File: config.mk
export PLATFORM = ihp-sg13g2
export DESIGN_NAME = instr_encoder
export DESIGN_NICKNAME = d
export VERILOG_FILES = /design/src/rtl/instr_encoder.sv
export SDC_FILE = /design/constraint.sdc
export NUM_CORES = 1
export LEC_CHECK = 0
export ABC_AREA = 1
export BUFFER_PORTS_ARGS = -buffer_cell sg13g2_buf_2
export CORE_UTILIZATION = 45
export CTS_CLUSTER_SIZE = 5
export DETAILED_ROUTE_END_ITERATION = 6
export GPL_ROUTABILITY_DRIVEN = 0
export PLACE_DENSITY = 0.76
export SLEW_MARGIN = 20
export SYNTH_ARGS = -nofsm -noshare
export SYNTH_HDL_FRONTEND = slang
export SYNTH_SLANG_ARGS = --single-unit
File: constraint.sdc
create_clock -name clk -period 1.8 [get_ports clk]
set_input_delay 0.27 -clock clk [delete_from_list [all_inputs] [get_ports clk]]
set_output_delay 0.27 -clock clk [all_outputs]
set_load 0.1 [all_outputs]
File: src/rtl/instr_encoder.sv
// instr_encoder: packs field-level RV32 instruction descriptions into R/I/S/B/J words behind one output register stage.
// Optional macro ENCODER_CHECK_EN enables immediate range checks, NOP substitution and the sticky error flags.
module instr_encoder #(
    parameter int          WIDTH     = 32,
    parameter int          ADDR_W    = 8,
    parameter int unsigned BASE_ADDR = 0
) (
    input  logic              clk,
    input  logic              rst_n,
    input  logic              in_valid,
    output logic              in_ready,
    input  logic [2:0]        in_kind,
    input  logic [2:0]        in_funct3,
    input  logic [6:0]        in_funct7,
    input  logic [4:0]        in_rd,
    input  logic [4:0]        in_rs1,
    input  logic [4:0]        in_rs2,
    input  logic [20:0]       in_imm,
    output logic              out_valid,
    input  logic              out_ready,
    output logic [WIDTH-1:0]  out_instr,
    output logic [ADDR_W-1:0] out_addr,
    input  logic              addr_clr,
    input  logic              err_clr,
    output logic              err_imm,
    output logic              err_kind
);
    localparam logic [WIDTH-1:0]  NOP      = WIDTH'(32'h0000_0013);
    localparam logic [ADDR_W-1:0] ADDR_RST = ADDR_W'(BASE_ADDR);

    localparam logic [2:0] KIND_R      = 3'd0;
    localparam logic [2:0] KIND_I      = 3'd1;
    localparam logic [2:0] KIND_LOAD   = 3'd2;
    localparam logic [2:0] KIND_STORE  = 3'd3;
    localparam logic [2:0] KIND_BRANCH = 3'd4;
    localparam logic [2:0] KIND_JAL    = 3'd5;
    localparam logic [2:0] KIND_JALR   = 3'd6;

    localparam logic [6:0] OP_R      = 7'b0110011;
    localparam logic [6:0] OP_I      = 7'b0010011;
    localparam logic [6:0] OP_LOAD   = 7'b0000011;
    localparam logic [6:0] OP_STORE  = 7'b0100011;
    localparam logic [6:0] OP_BRANCH = 7'b1100011;
    localparam logic [6:0] OP_JAL    = 7'b1101111;
    localparam logic [6:0] OP_JALR   = 7'b1100111;

    logic              out_valid_q, out_valid_d;
    logic [WIDTH-1:0]  out_instr_q, out_instr_d;
    logic [ADDR_W-1:0] out_addr_q, out_addr_d;
    logic              err_imm_q, err_imm_d;
    logic              err_kind_q, err_kind_d;

    logic             is_shift;
    logic [WIDTH-1:0] enc_word;
    logic             imm_bad;
    logic             kind_bad;
    logic             in_fire;
    logic             out_fire;

    assign is_shift = (in_funct3 == 3'b001) || (in_funct3 == 3'b101);

    // Field packing; kind 7 falls through to the NOP default in every build.
    always_comb begin
        enc_word = NOP;
        case (in_kind)
            KIND_R:      enc_word = {in_funct7, in_rs2, in_rs1, in_funct3, in_rd, OP_R};
            KIND_I:      enc_word = is_shift ? {in_funct7, in_imm[4:0], in_rs1, in_funct3, in_rd, OP_I}
                                             : {in_imm[11:0], in_rs1, in_funct3, in_rd, OP_I};
            KIND_LOAD:   enc_word = {in_imm[11:0], in_rs1, in_funct3, in_rd, OP_LOAD};
            KIND_STORE:  enc_word = {in_imm[11:5], in_rs2, in_rs1, in_funct3, in_imm[4:0], OP_STORE};
            KIND_BRANCH: enc_word = {in_imm[12], in_imm[10:5], in_rs2, in_rs1, in_funct3,
                                     in_imm[4:1], in_imm[11], OP_BRANCH};
            KIND_JAL:    enc_word = {in_imm[20], in_imm[10:1], in_imm[11], in_imm[19:12], in_rd, OP_JAL};
            KIND_JALR:   enc_word = {in_imm[11:0], in_rs1, 3'b000, in_rd, OP_JALR};
            default:     enc_word = NOP;
        endcase
    end

`ifdef ENCODER_CHECK_EN
    logic signed [20:0] imm_s;
    logic               fits12;

    assign imm_s  = $signed(in_imm);
    assign fits12 = (imm_s >= -21'sd2048) && (imm_s <= 21'sd2047);

    always_comb begin
        imm_bad = 1'b0;
        case (in_kind)
            KIND_I:                          imm_bad = is_shift ? ((imm_s < 21'sd0) || (imm_s > 21'sd31)) : !fits12;
            KIND_LOAD, KIND_STORE, KIND_JALR: imm_bad = !fits12;
            KIND_BRANCH:                     imm_bad = (imm_s < -21'sd4096) || (imm_s > 21'sd4094) || in_imm[0];
            KIND_JAL:                        imm_bad = in_imm[0];
            default:                         imm_bad = 1'b0;
        endcase
    end

    assign kind_bad = (in_kind == 3'd7);
`else
    assign imm_bad  = 1'b0;
    assign kind_bad = 1'b0;
`endif

    assign in_ready = !out_valid_q || out_ready;
    assign in_fire  = in_valid && in_ready;
    assign out_fire = out_valid_q && out_ready;

    always_comb begin
        out_valid_d = out_valid_q;
        out_instr_d = out_instr_q;
        if (in_fire) begin
            out_valid_d = 1'b1;
            out_instr_d = imm_bad ? NOP : enc_word;
        end else if (out_fire) begin
            out_valid_d = 1'b0;
        end
        // Clearing the counter takes priority over the consume increment.
        if (addr_clr)      out_addr_d = ADDR_RST;
        else if (out_fire) out_addr_d = out_addr_q + ADDR_W'(1);
        else               out_addr_d = out_addr_q;
        err_imm_d  = (err_imm_q && !err_clr) || (in_fire && imm_bad);
        err_kind_d = (err_kind_q && !err_clr) || (in_fire && kind_bad);
    end

    always_ff @(posedge clk or negedge rst_n) begin
        if (!rst_n) begin
            out_valid_q <= 1'b0;
            out_instr_q <= '0;
            out_addr_q  <= ADDR_RST;
            err_imm_q   <= 1'b0;
            err_kind_q  <= 1'b0;
        end else begin
            out_valid_q <= out_valid_d;
            out_instr_q <= out_instr_d;
            out_addr_q  <= out_addr_d;
            err_imm_q   <= err_imm_d;
            err_kind_q  <= err_kind_d;
        end
    end

    assign out_valid = out_valid_q;
    assign out_instr = out_instr_q;
    assign out_addr  = out_addr_q;
    assign err_imm   = err_imm_q;
    assign err_kind  = err_kind_q;

endmodule

After elaboration in Yosys (flattened, before gate mapping)
Cells that the tools add are included.
{"block": "classes", "addsub": 1, "eq_ne": 8, "n_mux": 6, "reduce_logical": 11}
{"operator": "32-bit case mux with 7 select lines", "count": 1}
{"operator": "32-bit two-way mux", "count": 1}
{"operator": "8-bit two-way mux", "count": 2}
{"operator": "3-bit equality test, second input constant", "count": 4}
{"operator": "8-bit by 1-bit adder with 8-bit output, second input constant", "count": 1}
{"operator": "3-bit by 1-bit equality test with 1-bit output, second input constant", "count": 2}
{"operator": "3-bit by 2-bit equality test with 1-bit output, second input constant", "count": 2}
{"operator": "1-bit logical AND", "count": 4}
{"operator": "2-bit nonzero test", "count": 2}
{"operator": "3-bit logical NOT", "count": 1}
{"operator": "1-bit logical NOT", "count": 2}
{"operator": "1-bit logical OR", "count": 2}
{"operator": "1-bit two-way mux", "count": 2}
{"block": "totals", "regBits": 43, "in_bits": 55, "out_inout_bits": 44, "elab_cells": 31}

Depth between registers and ports, before layout
Gate-level depths: netlist of run 1.
{"block": "depth", "depth_word": 4, "mapped_depth": 8, "depth_no_buf": 7}

Worst setup path after synthesis of run 1
Ideal clock, no wire load.
{"block": "synth_path", "path_kind": "register to register", "start": "register out_valid_q, in the netlist out_valid", "end": "register out_instr_q[5], in the netlist out_instr[5]", "setup_time_ns": 0.122, "arrival_ns": 1.584, "t_required_ns": 1.678, "path_slack_ns": 0.094, "stages_incl_launch_ff": 7, "n_path_buf": 2, "period_less_slack_ns": 1.706, "path_cell_list": "dfrbpq_1 > nand2_1 > nand2_1 > buf_4 > buf_2 > nand2_1 > nand3b_1"}
{"block": "synth_between", "elab_chain_len": 3}
{"element": "start: declaration", "line": "47", "source": "logic out_valid_q, out_valid_d;"}
{"element": "start signal: assignment", "line": "132", "source": "out_valid_q <= out_valid_d;"}
{"element": "1-bit logical NOT", "line": "103", "source": "assign in_ready = !out_valid_q || out_ready;"}
{"element": "1-bit logical OR", "line": "103"}
{"element": "via in_ready", "line": "11", "source": "output logic in_ready,"}
{"element": "1-bit logical AND", "line": "104", "source": "assign in_fire = in_valid && in_ready;"}
{"element": "end signal: assignment", "line": "133", "source": "out_instr_q <= out_instr_d;"}
{"element": "end: declaration", "line": "48", "source": "logic [WIDTH-1:0] out_instr_q, out_instr_d;"}
The timed path passes the listed nets, and every way through them passes these cells.
A chain may end at the register's enable or synchronous reset.

Worst setup path after layout of run 1
{"block": "layout_path", "start": "register out_valid_q, in the netlist out_valid", "end": "register out_instr_q[23], in the netlist out_instr[23]"}
{"block": "layout_between", "elab_chain_len": 3}
{"element": "1-bit logical NOT", "line": "103"}
{"element": "1-bit logical OR", "line": "103"}
{"element": "1-bit logical AND", "line": "104"}
No other way between the ends.

==> results.tsv, run 1 <==
stage	metric	value	unit
final_layout	Antenna diodes	0	
synthesis	multiplexer area fraction after synthesis	0	%
routing	DRT Pass-1 Iters	4	
global_route	largest net degree at the start of global routing	9	
worst_hold_path	min-delay src	err_clr	
die	FP Rows	23	
place	DPL Wire Length	7100	um
critical_path	crit path kind	flop to flop	
die	die area	0.0161	mm^2
critical_path	Setup crit start kind	flop	
critical_path	RR Startpoint	out_valid$_DFFE_PN0P_	
die	Die W	127	um
sta	relative slew slack	87.6	%
clock_network	TritonCTS Sinks	42	
clock_network	htree depth	3	
die	Tap Count	0	
critical_path	Req. time, crit path	1900	ps
critical_path	critical path endpoint category	flop	
synthesis	Gate Count Post-Synth	242	
synthesis	Netlist Area Pre-Place	0.00380	mm^2
die	die height	127	um
clock_network	# resized after CTS	0	
die	Top Ports	99	
critical_path	worst-path cell chain	nand2_1 > nand2_1 > buf_2 > buf_1 > buf_1 > a21oi_1 > a21oi_1	
die	Starting Density	47.9	%
flow_run	max cap viols	0	
clock_network	Hold-fix buffers, CTS	0	
critical_path	slowest stage cell, crit path	dfrbpq_1	
sta	pins over their fanout limit	0	
routing	Residual DRC	0	
synthesis	syn_nets	297	
global_route	antenna violations before repair	0	
synthesis	synthesis-stage register bit count	42	
critical_path	R2R setup slack	600	ps
synthesis	Synth warnings	1	
global_route	vias in the first global route	2035	
synthesis	Compound-Gate Fraction of Synth Area	11.3	%
synthesis	Syn Area/Cell	15.7	um^2
sta	final setup violation count	0	
synthesis	register area share after synthesis	54.2	%
routing	number of DRC markers in iteration 0	101	
synthesis	simple-gate share of the synthesized area	27.6	%
pwr	PwrDens	516	mW/mm^2
sta	min cycle time layout	1200	ps
critical_path	CP max stage delay	200	ps
final_layout	Finished Layout Cells	361	
clock_network	setup bufs post-CTS	0	
outcome	status	finished clean	
clock_network	worst skew pair latency	220	ps
routing	Post-DRT Antenna Nets	0	
clock_network	deepest clock path buffer count	2	
final_layout	most frequent cells in the layout	buf_2 (99), dfrbpq_1 (42), nand2_1 (39)	
sta	Fin Clk Skew	3.62	ps
clock_network	CTS buffer count	9	
global_route	GRT Util Overall	7.52	%
synthesis	Yosys cell types	23	
final_layout	fin nets	412	
critical_path	critical path arrival	1310	ps
sta	RSZ-0062 raised after global routing	false	
sta	fmax	832	MHz
die	CORE AREA	0.00793	mm^2
pwr	peak supply drop	5080	uV
place	Post-Place Cells	346	
critical_path	reg-to-reg endpoint	out_instr[23]$_DFFE_PN0P_	
routing	Vias per Instance	5.34	
worst_hold_path	Hold WC Path Type	input port to flop	
sta	Final Cycle Share	66.7	%
global_route	first-pass GRT wire length	13100	um
final_layout	Layout area overhead	26.6	%
sta	worst slew pin tran	310	ps
clock_network	Clock Pin Slew Worst Setup and Hold Paths	40	ps
pwr	leakage power	217	nW
clock_network	CTS tree	built	
global_route	total congestion overflow	0	
sta	sum of negative setup slack	0	ps
final_layout	layout cell share with drive strength beyond 1	32.1	%
worst_hold_path	hold path depth	2	
place	I/O Buffers	98	
routing	WL per Instance	23.7	um
sta	Hold Fails Final Rpt	0	
sta	Final Slew Violations	0	
synthesis	main combinational cell family by area after synthesis	simple AND/OR/NAND/NOR gates	
final_layout	most common cell after layout, fill and taps aside	buf_2	
worst_hold_path	hold worst-path end	err_kind$_DFF_PN0_	
critical_path	Crit Path Max Fanout	8	
synthesis	xor/xnor share of the synthesized area	0	%
routing	Detailed Route WL	8550	um
critical_path	depth of the worst register-to-register path	7	
routing	Vias	1929	
clock_network	Root Driver	buf_4	
-- cells in the mapped netlist --
cell | n | share of area, %
a21oi_1 | 26 | 6.2
a21oi_2 | 1 | 0.38
a22oi_1 | 9 | 2.6
and2_1 | 2 | 0.48
buf_1 | 2 | 0.38
buf_2 | 2 | 0.48
buf_4 | 5 | 1.9
buf_8 | 3 | 1.9
dfrbpq_1 | 42 | 54
inv_1 | 12 | 1.7
inv_2 | 1 | 0.19
inv_4 | 1 | 0.29
nand2_1 | 39 | 7.5
nand2_2 | 2 | 0.57
nand2b_1 | 4 | 0.96
nand3_1 | 15 | 3.6
nand3b_1 | 2 | 0.67
nand4_1 | 1 | 0.29
nor2_1 | 38 | 7.3
nor2_2 | 3 | 0.86
nor2b_1 | 15 | 3.6
nor3_1 | 8 | 1.9
o21ai_1 | 9 | 2.2
-- worst max path at each step --
stage,startpoint,to,slack [ps],depth (start not counted)
floorplan,out_valid$_DFFE_PN0P_,out_instr[5]$_DFFE_PN0P_,90,6
global placement,out_ready,out_instr[21]$_DFFE_PN0P_,510,9
detailed placement,out_ready,out_instr[21]$_DFFE_PN0P_,450,9
CTS,out_valid$_DFFE_PN0P_,out_instr[23]$_DFFE_PN0P_,620,7
global route,out_valid$_DFFE_PN0P_,out_instr[27]$_DFFE_PN0P_,460,7
finish,out_valid$_DFFE_PN0P_,out_instr[23]$_DFFE_PN0P_,600,7
-- metrics by stage --
stage,utilization (%),setup WS (ps),hold WS [ps],power [mW],area (um^2)
global route,60.6,464,132,2.57,4800
global placement,58.5,514,264,2.09,4640
detailed placement,58.5,455,268,2.10,4640
CTS,60.6,615,148,2.49,4800
floorplan,-,94.5,323,1.92,3800
finish,60.6,599,159,2.48,4800
-- layout make-up --
class / instances / area, um^2
Sequential cell: 42 / 2060
Fill cell: 458 / 3120
Timing Repair Buffer: 116 / 1020
Clock buffer: 9 / 131
Clock inverter: 6 / 32.7
Inverter: 14 / 83.5
Multi-Input combinational cell: 174 / 1480
-- where the power goes --
part           switching, mW  total (mW)  internal, mW
clock network          0.208       0.402         0.193
logic                  0.519       0.666         0.146
registers             0.0356        1.41          1.38
total                  0.763        2.48          1.72
-- sequential cells by signal, summed over array words and instances, names as in the netlist --
register and flops:
err_kind 1, out_valid 1, err_imm 1, out_instr 31
out_addr 8
-- cells by family after synthesis --
logic type | after synthesis
DFF | 42
and+or+nand+nor | 129
buffers and inverters | 26
AOI/OAI and AO/OA | 45
-- metal layers --
| layer | routed length [um] | up-vias | global-route usage [%] |
|---|---|---|---|
| Metal1 | - | 1063 | - |
| Metal2 | 4460 | 841 | 18.4 |
| Metal3 | 3950 | 25 | 12.4 |
| Metal4 | 138 | 0 | 0 |
| Metal5 | 0 | - | 0 |
-- critical path: cells and delay by family, from the launching register on --
family / cells / cell delay, ps
AND/OR/NAND/NOR: 2 / 250
flip-flops: 1 / 200
AO/OA/AOI/OAI: 2 / 150
buffers and inverters: 3 / 490
(Power assumes the default switching activity.)
==> run 2: changes to the inputs <==
clock period = 1.2 ns   (was 1.8 ns; I/O delays follow)
==> results.tsv, run 2 (synthesis gave the netlist of run 1 again) <==
stage	metric	value	unit	change
outcome	status	finished clean		
sta	PnR worst setup slack	261	ps	-337 ps
clock_network	CTS buffer count	9		unchanged
die	Top Ports	99		unchanged
flow_run	max cap viols	0		unchanged
pwr	Sw Ratio	31.1	%	+0.29 points
routing	Detailed Route WL	8540	um	about the same
clock_network	Clock Pin Slew Worst Setup and Hold Paths	50	ps	about the same
routing	Residual DRC	0		unchanged
critical_path	Setup crit start kind	flop		
routing	Metal3 WL post-DR	4170	um	+5.4%
final_layout	FF+latch area	0.00206	mm^2	about the same
global_route	total congestion overflow	0		unchanged
sta	pins over their fanout limit	0		unchanged
critical_path	critical path endpoint category	flop		
routing	number of DRC markers in iteration 0	93		-7.9%
sta	Min Hold Slack	66.9	ps	-92.4 ps
final_layout	Finished Layout Cells	363		+0.55%
clock_network	Hold-fix buffers, CTS	0		unchanged
pwr	Overall Power	3.74	mW	+51%
routing	Metal2 WL	4310	um	-3.4%
place	I/O Buffers	98		unchanged
critical_path	Req. time, crit path	1300	ps	-600 ps
global_route	GRT Util Overall	7.54	%	+0.026 points
clock_network	setup bufs post-CTS	0		unchanged
pwr	Logic pwr share	26.9	%	about the same
final_layout	post-layout util	61.1	%	+0.55 points
critical_path	critical path arrival	1040	ps	-270 ps
final_layout	Layout area overhead	27.7	%	
final_layout	Antenna diodes	0		unchanged
place	dpl ws	173	ps	-281 ps
routing	Post-DRT Antenna Nets	0		unchanged
die	CORE AREA	0.00793	mm^2	unchanged
clock_network	# resized after CTS	0		unchanged
routing	Vias	1980		+2.6%
global_route	largest net degree at the start of global routing	9		unchanged
routing	routed wl Metal4	73	um	-47%
place	DPL Wire Length	7060	um	-0.56%
die	FP Rows	23		unchanged
clock_network	deepest clock path buffer count	2		unchanged
final_layout	most frequent cells in the layout	buf_2 (101), dfrbpq_1 (41), nor2_1 (38)		
global_route	vias in the first global route	2120		+4.2%
pwr	PwrDens	772	mW/mm^2	+50%
sta	Final Cycle Share	78.2	%	+11 points
sta	fmax	1070	MHz	+28%
clock_network	worst skew pair latency	230	ps	about the same
final_layout	footprint of the multi-input gates	0.00149	mm^2	+0.49%
global_route	antenna violations before repair	0		unchanged
die	die area	0.0161	mm^2	unchanged
place	Post-Place Cells	348		+0.58%
critical_path	Crit Path Max Fanout	7		-1
sta	RSZ-0062 raised after global routing	false		
clock_network	Root Driver	buf_4		
routing	Vias per Instance	5.45		+2.1%
worst_hold_path	hold path depth	2		unchanged
clock_network	htree depth	3		unchanged
die	die height	127	um	unchanged
global_route	first-pass GRT wire length	13300	um	+1.5%
final_layout	most common cell after layout, fill and taps aside	buf_2		
pwr	clock network power share	16.6	%	+0.4 points
final_layout	layout cell share with drive strength beyond 1	33.6	%	+1.5 points
final_layout	max reg flops	31		unchanged
worst_hold_path	Hold WC Path Type	input port to flop		
sta	min cycle time layout	939	ps	-263 ps
sta	relative slew slack	88.8	%	+1.2 points
final_layout	fin nets	414		+0.49%
critical_path	crit path kind	flop to flop		
routing	DRT Pass-1 Iters	4		unchanged
sta	final setup violation count	0		unchanged
sta	worst slew pin tran	280	ps	-30.2 ps
die	Die W	127	um	unchanged
final_layout	fill count	439		-4.1%
clock_network	CTS tree	built		
clock_network	TritonCTS Sinks	42		unchanged
routing	WL per Instance	23.5	um	-0.59%
die	Starting Density	47.9	%	unchanged
sta	Hold Fails Final Rpt	0		unchanged
pwr	internal power	2.58	mW	+50%
pwr	Sw Pwr	1.16	mW	+52%
die	Tap Count	0		unchanged
pwr	Reg power frac	56.5	%	-0.4 points
critical_path	depth of the worst register-to-register path	6		-1
sta	Final Slew Violations	0		unchanged
sta	Fin Clk Skew	3.22	ps	-0.401 ps
pwr	peak supply drop	6550	uV	+29%
pwr	leakage power	221	nW	+2.0%
==> run 2: cell types whose count changed in the layout (fill, tap and decap cells not counted) <==
cell / change
buf_2: +2
buf_8: +1
dfrbpq_2: +1
nand2_1: -2
dfrbpq_1: -1
nand2_2: +2
buf_1: -1
==> run 2: final timing paths <==
path | endpoint | from | slack (ps)
min reg2reg | err_kind$_DFF_PN0_ | err_kind$_DFF_PN0_ | 280
max reg2reg | out_instr[29]$_DFFE_PN0P_ | out_valid$_DFFE_PN0P_ | 260
max | out_instr[29]$_DFFE_PN0P_ | out_valid$_DFFE_PN0P_ | 260
max in group asynchronous | out_instr[16]$_DFFE_PN0P_ | rst_n | 680
min in group asynchronous | out_instr[21]$_DFFE_PN0P_ | rst_n | 150
min | err_kind$_DFF_PN0_ | err_clr | 70
==> run 2: cell type report <==
type	instances	area share [%]
clock buffers	9	2.69
flip-flops and latches	42	42.5
clock inverters	6	0.674
inverters	14	1.72
multi-input cells	174	30.7
repair buffers	118	21.8
==> run 2: power groups by stage <==
stage | logic (mW) | registers (mW) | clock network [mW]
after global placement | 1.00 | 2.14 | 0
after detailed placement | 1.01 | 2.14 | 0
after floorplan | 0.199 | 2.69 | 0
final | 1.01 | 2.12 | 0.620
after global routing | 1.06 | 2.13 | 0.696
after CTS | 1.01 | 2.12 | 0.637
==> run 2: critical path: stages (launching register included) <==
cell	delay, ps
dfrbpq_2	200
nand2_2	70
nand2_2	80
buf_1	170
buf_1	170
nor2_1	60
a21oi_1	70
==> run 2: layer usage <==
| metal | vias up | part of all wire, % | GRT usage, % |
|---|---|---|---|
| Metal1 | 1064 | - | - |
| Metal2 | 900 | 50 | 17.6 |
| Metal3 | 16 | 49 | 13.0 |
| Metal5 | - | 0 | 0 |
| Metal4 | 0 | 0.85 | 0 |
==> run 2: metrics by stage <==
step,instance area (um^2),setup TNS [ps]
floorplan,3810,-258
global placement,4680,0
detailed placement,4680,0
CTS,4850,0
global route,4850,0
finish,4850,0
==> run 3: changes to the inputs <==
clock period = 0.9 ns   (was 1.2 ns; I/O delays follow)
==> results.tsv, run 3 (synthesis gave the netlist of run 1 again) <==
stage	metric	value	unit	change
sta	PnR worst setup slack	60.2	ps	-201 ps
clock_network	htree depth	3		unchanged
place	dpl ws	-6.41	ps	-180 ps
critical_path	worst-path cell chain	nand2_2 > buf_2		
sta	pins over their fanout limit	0		unchanged
critical_path	critical path arrival	700	ps	-340 ps
clock_network	Root Driver	buf_4		
routing	number of DRC markers in iteration 0	75		-19%
worst_hold_path	hold path depth	2		unchanged
sta	relative slew slack	91.0	%	+2.2 points
final_layout	fin nets	421		+1.7%
place	I/O Buffers	98		unchanged
sta	Final Slew Violations	0		unchanged
sta	worst slew pin tran	226	ps	-54.3 ps
sta	fmax	1190	MHz	
critical_path	depth of the worst register-to-register path	7		+1
routing	Post-DRT Antenna Nets	0		unchanged
die	die area	0.0161	mm^2	unchanged
critical_path	RR Startpoint	out_valid$_DFFE_PN0P_		
die	CORE AREA	0.00793	mm^2	unchanged
global_route	total congestion overflow	0		unchanged
final_layout	FF+latch area	0.00207	mm^2	+0.62%
global_route	vias in the first global route	2140		+0.94%
routing	Residual DRC	0		unchanged
pwr	PwrDens	1000	mW/mm^2	+30%
sta	min cycle time layout	840	ps	
critical_path	CP top delay family	buffers and inverters		
final_layout	most common cell after layout, fill and taps aside	buf_2		
die	Starting Density	47.9	%	unchanged
clock_network	CTS buffer count	9		unchanged
final_layout	fill count	440		+0.23%
pwr	peak supply drop	15000	uV	+130%
critical_path	Crit Path Max Fanout	3		-4
final_layout	Layout area overhead	31.7	%	
critical_path	Setup crit start kind	flop		
global_route	antenna violations before repair	0		unchanged
final_layout	most frequent cells in the layout	buf_2 (108), nor2_1 (38), nand2_1 (35)		
global_route	GRT Util Overall	7.73	%	+0.19 points
sta	Fin Clk Skew	4.43	ps	+1.20 ps
sta	final setup violation count	0		unchanged
routing	Metal3 WL post-DR	4090	um	-1.9%
routing	Vias	1970		-0.51%
clock_network	Hold-fix buffers, CTS	0		unchanged
global_route	largest net degree at the start of global routing	9		unchanged
clock_network	worst skew pair latency	220	ps	about the same
die	FP Rows	23		unchanged
critical_path	Bufs and invs on worst path	1		-1
final_layout	Antenna diodes	0		unchanged
die	Tap Count	0		unchanged
pwr	leakage power	212	nW	-4.2%
routing	Vias per Instance	5.32		-2.4%
final_layout	Finished Layout Cells	370		+1.9%
die	Die W	127	um	unchanged
worst_hold_path	Hold WC Path Type	input port to flop		
sta	sum of negative setup slack	0	ps	unchanged
critical_path	Req. time, crit path	760	ps	-540 ps
flow_run	max cap viols	0		unchanged
routing	WL per Instance	23.6	um	+0.37%
routing	routed wl Metal4	132	um	+81%
critical_path	slowest stage cell, crit path	buf_2		
die	Top Ports	99		unchanged
clock_network	setup bufs post-CTS	0		unchanged
clock_network	deepest clock path buffer count	2		unchanged
clock_network	TritonCTS Sinks	42		unchanged
clock_network	CTS tree	built		
final_layout	footprint of the multi-input gates	0.00150	mm^2	+0.73%
place	Post-Place Cells	355		+2.0%
clock_network	Clock Pin Slew Worst Setup and Hold Paths	40	ps	about the same
critical_path	R2R setup slack	70	ps	-190 ps
critical_path	critical path endpoint category	output pin		
critical_path	CP max stage delay	210	ps	about the same
routing	Metal2 WL	4520	um	+5.0%
critical_path	reg-to-reg endpoint	out_instr[21]$_DFFE_PN0P_		
outcome	status	finished clean		
final_layout	max reg flops	31		unchanged
routing	DRT Pass-1 Iters	4		unchanged
sta	Hold Fails Final Rpt	0		unchanged
final_layout	layout cell share with drive strength beyond 1	38.9	%	+5.3 points
routing	Detailed Route WL	8740	um	+2.3%
final_layout	post-layout util	63.0	%	+1.9 points
sta	Final Cycle Share	93.3	%	
sta	RSZ-0062 raised after global routing	true		
global_route	first-pass GRT wire length	13600	um	+2.2%
worst_hold_path	hold worst-path end	err_imm$_DFF_PN0_		
place	DPL Wire Length	7090	um	+0.52%
critical_path	crit path kind	flop to output pin		
worst_hold_path	min-delay src	err_clr		
die	die height	127	um	unchanged
[run 3: cell types whose count changed in the layout (fill, tap and decap cells not counted), moves of 2 or more]
cell	delta
buf_8	+3
nand2_1	-2
nand2_2	+2
buf_1	-5
buf_2	+7
buf_4	+2
dfrbpq_2	+7
dfrbpq_1	-7
[run 3: metrics by stage]
stage	cell area (um^2)	total power [mW]	hold slack, ps
2_1_floorplan	3830	3.86	188
3_3_place_gp	4820	4.22	253
3_5_place_dp	4820	4.23	265
4_1_cts	4980	5.06	23.6
5_1_grt	5000	5.22	15.7
6_report	5000	5.02	32.4
[run 3: repair_timing]
| action | in CTS | in global routing |
|---|---|---|
| endpoints found under the setup margin | 0 | 11 |
| hold endpoints to repair | 0 | 0 |
| gates resized for setup | 0 | 5 |
[run 3: where the power goes]
group / switching (mW) / internal, mW
Clock: 0.431 / 0.388
Combinational: 1.05 / 0.325
Sequential: 0.0700 / 2.76
Total: 1.55 / 3.47
[run 3: worst reg2reg max path, stage delays in order (launching register included)]
cell	delay (ps)
dfrbpq_2	200
nand2_2	50
nand2_2	80
buf_8	100
inv_4	50
buf_1	120
nor2_1	50
a21oi_1	60
[run 3: metal layers]
| layer | up-vias | global-route usage [%] | part of all wire [%] |
|---|---|---|---|
| Metal3 | 33 | 12.7 | 47 |
| Metal2 | 854 | 18.9 | 52 |
| Metal5 | - | 0 | 0 |
| Metal1 | 1083 | - | - |
| Metal4 | 0 | 0 | 1.5 |
[run 3: how the worst max path moves through the flow]
stage                                  startpoint                   endpoint  cells after the start
after floorplan             out_valid$_DFFE_PN0P_  out_instr[31]$_DFFE_PN0P_                      7
after global placement                  out_ready  out_instr[13]$_DFFE_PN0P_                      9
after detailed placement               in_kind[0]  out_instr[11]$_DFFE_PN0P_                      8
after CTS                 out_addr[0]$_DFFE_PN0P_    out_addr[6]$_DFFE_PN0P_                      7
after global routing        out_valid$_DFFE_PN0P_    out_addr[6]$_DFFE_PN0P_                      7
final                       out_valid$_DFFE_PN0P_                   in_ready                      2
[run 3: area by class of cell]
type / instances / share of cell area [%]
inverters: 14 / 1.67
clock buffers: 9 / 2.61
multi-input cells: 174 / 29.9
repair buffers: 125 / 23.7
flip-flops and latches: 42 / 41.5
clock inverters: 6 / 0.653
